===== src/rtl/slot_pkg.sv =====
// Shared types and constants for the slot machine spin controller.
// Defaults here are the production settings; modules expose them as parameters.
package slot_pkg;

  localparam int DIGIT_W = 4;
  localparam int CRED_W  = 8;
  localparam int N_REELS = 3;
  localparam int CNT_W   = 8;

  localparam int PULSE_LEN_D  = 4;
  localparam int SETTLE_LEN_D = 2;
  localparam int GAP_LEN_D    = 8;

  localparam logic [CRED_W-1:0]  INIT_CREDITS_D = 8'd20;
  localparam logic [CRED_W-1:0]  BET_D          = 8'd1;
  localparam logic [CRED_W-1:0]  PAY_PAIR_D     = 8'd2;
  localparam logic [CRED_W-1:0]  PAY_TRIPLE_D   = 8'd10;
  localparam logic [CRED_W-1:0]  PAY_JACKPOT_D  = 8'd50;
  localparam logic [DIGIT_W-1:0] BLANK_MIN_D    = 4'd10;
  localparam logic [DIGIT_W-1:0] JACKPOT_DIGIT  = 4'd7;

  typedef enum logic [2:0] {
    IDLE,
    SPIN_HI,
    SETTLE,
    CAPTURE,
    GAP,
    EVAL,
    DONE
  } state_t;

endpackage


===== src/rtl/slot_payout.sv =====
// Combinational scorer: maps three captured reels to a payout amount.
// Blank symbols (>= BLANK_MIN) never take part in a match.
module slot_payout
  import slot_pkg::*;
#(
  parameter logic [CRED_W-1:0]  PAY_PAIR    = PAY_PAIR_D,
  parameter logic [CRED_W-1:0]  PAY_TRIPLE  = PAY_TRIPLE_D,
  parameter logic [CRED_W-1:0]  PAY_JACKPOT = PAY_JACKPOT_D,
  parameter logic [DIGIT_W-1:0] BLANK_MIN   = BLANK_MIN_D
) (
  input  logic [N_REELS*DIGIT_W-1:0] reels,
  output logic [CRED_W-1:0]          amount
);

  logic [DIGIT_W-1:0] r0, r1, r2;
  logic               nb0, nb1;
  logic               triple, pair;

  assign r0 = reels[DIGIT_W-1:0];
  assign r1 = reels[2*DIGIT_W-1:DIGIT_W];
  assign r2 = reels[3*DIGIT_W-1:2*DIGIT_W];

  assign nb0 = (r0 < BLANK_MIN);
  assign nb1 = (r1 < BLANK_MIN);

  // A non-blank reel equal to a blank one is impossible, so checking one side suffices.
  assign triple = nb0 && (r0 == r1) && (r1 == r2);
  assign pair   = (nb0 && (r0 == r1)) || (nb0 && (r0 == r2)) || (nb1 && (r1 == r2));

  always_comb begin
    amount = '0;
    if (triple) begin
      amount = (r0 == JACKPOT_DIGIT) ? PAY_JACKPOT : PAY_TRIPLE;
    end else if (pair) begin
      amount = PAY_PAIR;
    end
  end

endmodule


===== src/rtl/slot_spin_ctrl.sv =====
// Drives the rng spin strobe, captures three reels, scores them and keeps a
// saturating credit balance. Start to done is 40 cycles with default timing.
module slot_spin_ctrl
  import slot_pkg::*;
#(
  parameter int                 PULSE_LEN    = PULSE_LEN_D,
  parameter int                 SETTLE_LEN   = SETTLE_LEN_D,
  parameter int                 GAP_LEN      = GAP_LEN_D,
  parameter logic [CRED_W-1:0]  INIT_CREDITS = INIT_CREDITS_D,
  parameter logic [CRED_W-1:0]  BET          = BET_D,
  parameter logic [CRED_W-1:0]  PAY_PAIR     = PAY_PAIR_D,
  parameter logic [CRED_W-1:0]  PAY_TRIPLE   = PAY_TRIPLE_D,
  parameter logic [CRED_W-1:0]  PAY_JACKPOT  = PAY_JACKPOT_D,
  parameter logic [DIGIT_W-1:0] BLANK_MIN    = BLANK_MIN_D
) (
  input  logic                       clk,
  input  logic                       rst,
  input  logic                       start,
  input  logic [DIGIT_W-1:0]         digit,
  output logic                       spin,
  output logic                       busy,
  output logic                       done,
  output logic                       denied,
  output logic [N_REELS*DIGIT_W-1:0] reels,
  output logic [CRED_W-1:0]          payout,
  output logic [CRED_W-1:0]          credits
);

  localparam logic [CNT_W-1:0] PULSE_LD  = CNT_W'(PULSE_LEN - 1);
  localparam logic [CNT_W-1:0] SETTLE_LD = CNT_W'(SETTLE_LEN - 1);
  localparam logic [CNT_W-1:0] GAP_LD    = CNT_W'(GAP_LEN - 1);
  localparam logic [1:0]       LAST_IDX  = 2'(N_REELS - 1);

  state_t             state, state_nxt;
  logic [CNT_W-1:0]   cnt;
  logic               cnt_zero;
  logic [1:0]         idx;
  logic               accept;
  logic [CRED_W-1:0]  amount;
  logic [CRED_W:0]    sum;

  assign cnt_zero = (cnt == '0);
  assign accept   = (state == IDLE) && start && (credits >= BET);
  assign sum      = {1'b0, credits} + {1'b0, amount};

  slot_payout #(
    .PAY_PAIR    (PAY_PAIR),
    .PAY_TRIPLE  (PAY_TRIPLE),
    .PAY_JACKPOT (PAY_JACKPOT),
    .BLANK_MIN   (BLANK_MIN)
  ) u_payout (
    .reels  (reels),
    .amount (amount)
  );

  always_ff @(posedge clk) begin
    if (rst) state <= IDLE;
    else     state <= state_nxt;
  end

  always_comb begin
    state_nxt = state;
    case (state)
      IDLE:    if (accept)   state_nxt = SPIN_HI;
      SPIN_HI: if (cnt_zero) state_nxt = SETTLE;
      SETTLE:  if (cnt_zero) state_nxt = CAPTURE;
      CAPTURE: state_nxt = (idx == LAST_IDX) ? EVAL : GAP;
      GAP:     if (cnt_zero) state_nxt = SPIN_HI;
      EVAL:    state_nxt = DONE;
      DONE:    state_nxt = IDLE;
      default: state_nxt = IDLE;
    endcase
  end

  always_comb begin
    busy = (state != IDLE);
    done = (state == DONE);
  end

  // One down-counter serves every timed state; it reloads whenever a new state is entered.
  always_ff @(posedge clk) begin
    if (rst) begin
      cnt     <= '0;
      idx     <= '0;
      spin    <= 1'b0;
      denied  <= 1'b0;
      reels   <= '0;
      payout  <= '0;
      credits <= INIT_CREDITS;
    end else begin
      if (state_nxt != state) begin
        case (state_nxt)
          SPIN_HI: cnt <= PULSE_LD;
          SETTLE:  cnt <= SETTLE_LD;
          GAP:     cnt <= GAP_LD;
          default: cnt <= '0;
        endcase
      end else if (!cnt_zero) begin
        cnt <= cnt - 1'b1;
      end

      spin   <= (state_nxt == SPIN_HI);
      denied <= (state == IDLE) && start && (credits < BET);

      if (accept) begin
        credits <= credits - BET;
        idx     <= '0;
      end

      if (state == CAPTURE) begin
        for (int i = 0; i < N_REELS; i++) begin
          if (idx == i[1:0]) reels[i*DIGIT_W +: DIGIT_W] <= digit;
        end
        if (idx != LAST_IDX) idx <= idx + 2'd1;
      end

      if (state == EVAL) begin
        payout  <= amount;
        credits <= sum[CRED_W] ? {CRED_W{1'b1}} : sum[CRED_W-1:0];
      end
    end
  end

endmodule


===== config.mk =====
export PLATFORM = asap7
export DESIGN_NAME = slot_spin_ctrl
export DESIGN_NICKNAME = d
export VERILOG_FILES = /design/src/rtl/slot_pkg.sv /design/src/rtl/slot_payout.sv /design/src/rtl/slot_spin_ctrl.sv
export SDC_FILE = /design/constraint.sdc
export NUM_CORES = 1
export LEC_CHECK = 0
export BUFFER_PORTS_ARGS = -buffer_cell BUFx4_ASAP7_75t_R
export CORE_UTILIZATION = 40
export CORNER = BC
export CTS_BUF_LIST = BUFx4_ASAP7_75t_R BUFx8_ASAP7_75t_R
export DETAILED_ROUTE_END_ITERATION = 6
export GPL_TIMING_DRIVEN = 0
export HOLD_SLACK_MARGIN = 8.0
export PLACE_DENSITY = 0.7
export REMOVE_ABC_BUFFERS = 1
export SLEW_MARGIN = 20
export SYNTH_ARGS = -nofsm -noshare
export SYNTH_HDL_FRONTEND = slang
export SYNTH_SLANG_ARGS = --single-unit

===== constraint.sdc =====
# times in ps, capacitances in fF
create_clock -name clk -period 800 [get_ports clk]
set_input_delay 240 -clock clk [delete_from_list [all_inputs] [get_ports clk]]
set_output_delay 240 -clock clk [all_outputs]
set_load 10 [all_outputs]

==> flow_metrics.env <==
export IMPL_status="finished clean"
export IMPL_clkPwrFrac_pct=11.1
export IMPL_postRouteAntennaNets=0
export IMPL_numCtsBuffers=5
export IMPL_path_max_fanout=10
export IMPL_ctsResizeCount=0
export IMPL_skew_ps=2.33
export IMPL_synth_commonest_cells="DFFHQNx1 (38), INVx1 (38), NAND2x1 (25)"
export IMPL_post_route_cell_area_sq_um=43.1
export IMPL_routed_wl_um=722
export IMPL_rows=36
export IMPL_startpoint_type="flip-flop"
export IMPL_slowest_stage="DFFHQNx1"
export IMPL_gp_congestion=0.520
export IMPL_vias=2785
export IMPL_core_area_sq_um=96.1
export IMPL_die_area_sq_um=143
export IMPL_synthDistinctLibCells=38
export IMPL_grt_busiest_layer="M2"
export IMPL_clockBufferDepth=2
export IMPL_swShare_pct=42.7
export IMPL_initial_utilization_pct=41.2
export IMPL_clock_sinks=38
export IMPL_ctsHoldBuffers=0
export IMPL_period_needed_ps=421
export IMPL_clkTransAtPathRegs_ps=17
export IMPL_slowest_delay_ps=69
export IMPL_synthCells=325
export IMPL_grt_total_usage_pct=6.50
export IMPL_seq_power_share_pct=31.7
export IMPL_vdd_ir_drop_max_mv=1.97
export IMPL_grt_setup_unrepaired="false"
export IMPL_yosysTopAreaCell="DFFHQNx1"
export IMPL_worstHoldPathCells=1
export IMPL_grt_first_pass_wirelength_um=1220
export IMPL_min_from="credits[7]$_SDFFE_PP0P_"
export IMPL_postCtsSetupRepairBufs=0
export IMPL_rr_endpoint="credits[0]$_SDFFE_PP0P_"
export IMPL_cts_root_buf="BUFx4"
export IMPL_die_width_um=11.9
export IMPL_drt_pass1_iter_count=2
export IMPL_dr_first_iter_drc_count=73
export IMPL_timing_fmax_mhz=2380
export IMPL_die_h_um=11.9
export IMPL_synth_top_cell_area_share_pct=28.0
export IMPL_ys_ff_latch=38
export IMPL_finalHoldViolCount=0
export IMPL_yosysWarnings=1
export IMPL_top_level_ports=39
export IMPL_grt_max_degree=24
export IMPL_pwr_share_comb_pct=57.2
export IMPL_critPathBufInv=2
export IMPL_synth_flop_cell="DFFHQNx1"
export IMPL_synth_area_leaders="DFFHQNx1 (28%), OA211x2 (6.5%), XNOR2x2 (6.1%), NAND2x1 (5.5%), AO21x1 (4.4%)"
export IMPL_layout_drive_gt1_share_pct=37.9
export IMPL_drc=0
export IMPL_r2r_cells=11
export IMPL_maxSlewViolCount=0
export IMPL_tns_ps=0
export IMPL_async_flop_share_pct=0
export IMPL_placedCellCount=405
export IMPL_p_leak_nw=29.0
export IMPL_power_switching_w=0.000165
export IMPL_power_total_w=0.000387
export IMPL_cts_tree="done"
export IMPL_period_share_pct=52.6
export IMPL_placed_area_sq_um=42.4
export IMPL_ys_seq_area_share_pct=28.0
export IMPL_intPower_w=0.000222
export IMPL_hp_class="flip-flop to flip-flop"
export IMPL_cp_required_ps=560
export IMPL_timing_rr_start="reels[7]$_SDFFE_PP0P_"
export IMPL_m4_usage_pct=1.90
export IMPL_worst_ep_arrival_time_ps=181
export IMPL_m2_usage_pct=15.4
export IMPL_clk_latency_ps=41
export IMPL_fin_nets=348
export IMPL_power_density_nw_per_um2=8990
export IMPL_cp_top_family="flip-flops"
export IMPL_critical_path_class="flip-flop to output port"
export IMPL_fin_cells=412
export IMPL_syn_area_per_cell_sq_um=0.122
export IMPL_syn_cell_area_sq_um=39.6
export IMPL_grt_pass1_vias=2607
export IMPL_worstPathCellList="AND3x1, INVx1, BUFx4"
export IMPL_area_growth_pct=8.99
export IMPL_cp_end_kind="output port"
export IMPL_relSlewSlack_pct=65.0
export IMPL_portBuffers=34
export IMPL_maxCapViolations=0
export IMPL_dp_hpwl_um=543
export IMPL_n_antenna_cell=0
export IMPL_r2r_slack_ps=475
export IMPL_finalSetupViolCount=0
export IMPL_vias_per_cell=6.76
export IMPL_grt_overflow_total=0
export IMPL_htree_levels=2
export IMPL_wl_per_cell_um=1.75
export IMPL_worstMarginPinSlew_ps=112
export IMPL_hold_path_end="denied$_SDFF_PP0_"
export IMPL_use_m3_pct=12.7
[layout by cell type (no fill, tap or decap), types with 2 or more instances in the layout]
cell type	instances
OR5x1	2
AND3x1	17
AND2x2	13
AO32x1	2
OR3x1	16
NAND2x1	25
NOR2x2	3
OR4x1	5
BUFx4	40
AOI21x1	8
INVx1	38
AOI211x1	4
OA21x2	17
OR2x2	5
NOR2x1	11
XNOR2x2	15
AND4x1	9
OAI21x1	5
INVx4	2
AND4x2	2
OA211x2	22
TIELOx1	4
DFFHQNx1	38
AO21x1	20
XNOR2x1	3
XOR2x2	5
[cell families after synthesis]
logic type	count (synthesis)	share of synthesized area, %
adder cells (fa/ha/maj)	1	0.516
flip-flops	38	28.0
other	1	0.111
XOR/XNOR	23	9.44
buffers and inverters	68	11.6
AO/OA/AOI/OAI	84	24.0
AND/OR/NAND/NOR	110	26.3
[metrics by stage]
stage | utilization, % | setup slack (ps) | hold slack (ps)
6_report | 44.9 | 379 | 47.0
5_1_grt | 44.9 | 374 | 48.6
4_1_cts | 44.9 | 379 | 46.9
3_5_place_dp | 44.2 | 380 | 46.7
3_3_place_gp | 44.2 | 380 | 46.6
2_1_floorplan | - | 435 | 42.7
[worst reg2reg max path: stages, from the launching register on]
cell      delay [ps]
DFFHQNx1          61
XNOR2x1           25
AND4x2            37
AO32x1            29
OA21x2            25
FAx1              24
INVx1             11
OA211x2           20
AND4x1            22
OR3x1             25
OA211x2           25
OA21x2            16
[power groups by stage]
stage / registers (W) / logic, W / clock network [W]
after CTS: 0.000123 / 0.000222 / 0.0000439
after floorplan: 0.000122 / 0.000193 / 0
after global routing: 0.000124 / 0.000231 / 0.0000457
after detailed placement: 0.000126 / 0.000221 / 0
final: 0.000123 / 0.000222 / 0.0000431
after global placement: 0.000125 / 0.000220 / 0
[worst max path at each step]
stage	start	end	cells after the start
after floorplan	start	cnt[1]$_SDFFE_PP0P_	5
after global placement	rst	credits[5]$_SDFFE_PP0P_	6
after detailed placement	rst	credits[5]$_SDFFE_PP0P_	6
after CTS	state[1]$_SDFF_PP0_	done	3
after global routing	state[2]$_SDFF_PP0_	busy	3
final	state[2]$_SDFF_PP0_	busy	3
[flip-flops by register name (all words and copies together), names as in the netlist]
signal	flops
payout	3
idx	2
spin	1
credits	8
cnt	8
denied	1
state	3
reels	12
[layout make-up]
cell class,instances,area [sq um]
multi-input combinational,218,23.8
timing repair buffer,34,3.47
inverter,39,1.75
tap,72,2.10
tie,4,0.175
clock buffer,6,0.612
sequential,38,11.1
clock inverter,1,0.0875
fill,531,52.9
[per-layer routing]
metal / routed length [um] / vias up
M1: - / 1118
M2: 285 / 1513
M3: 348 / 131
M4: 67 / 23
M5: 20 / 0
M6: 0 / 0
M7: 0 / -
No activity file was read; power rests on OpenSTA's default activity.
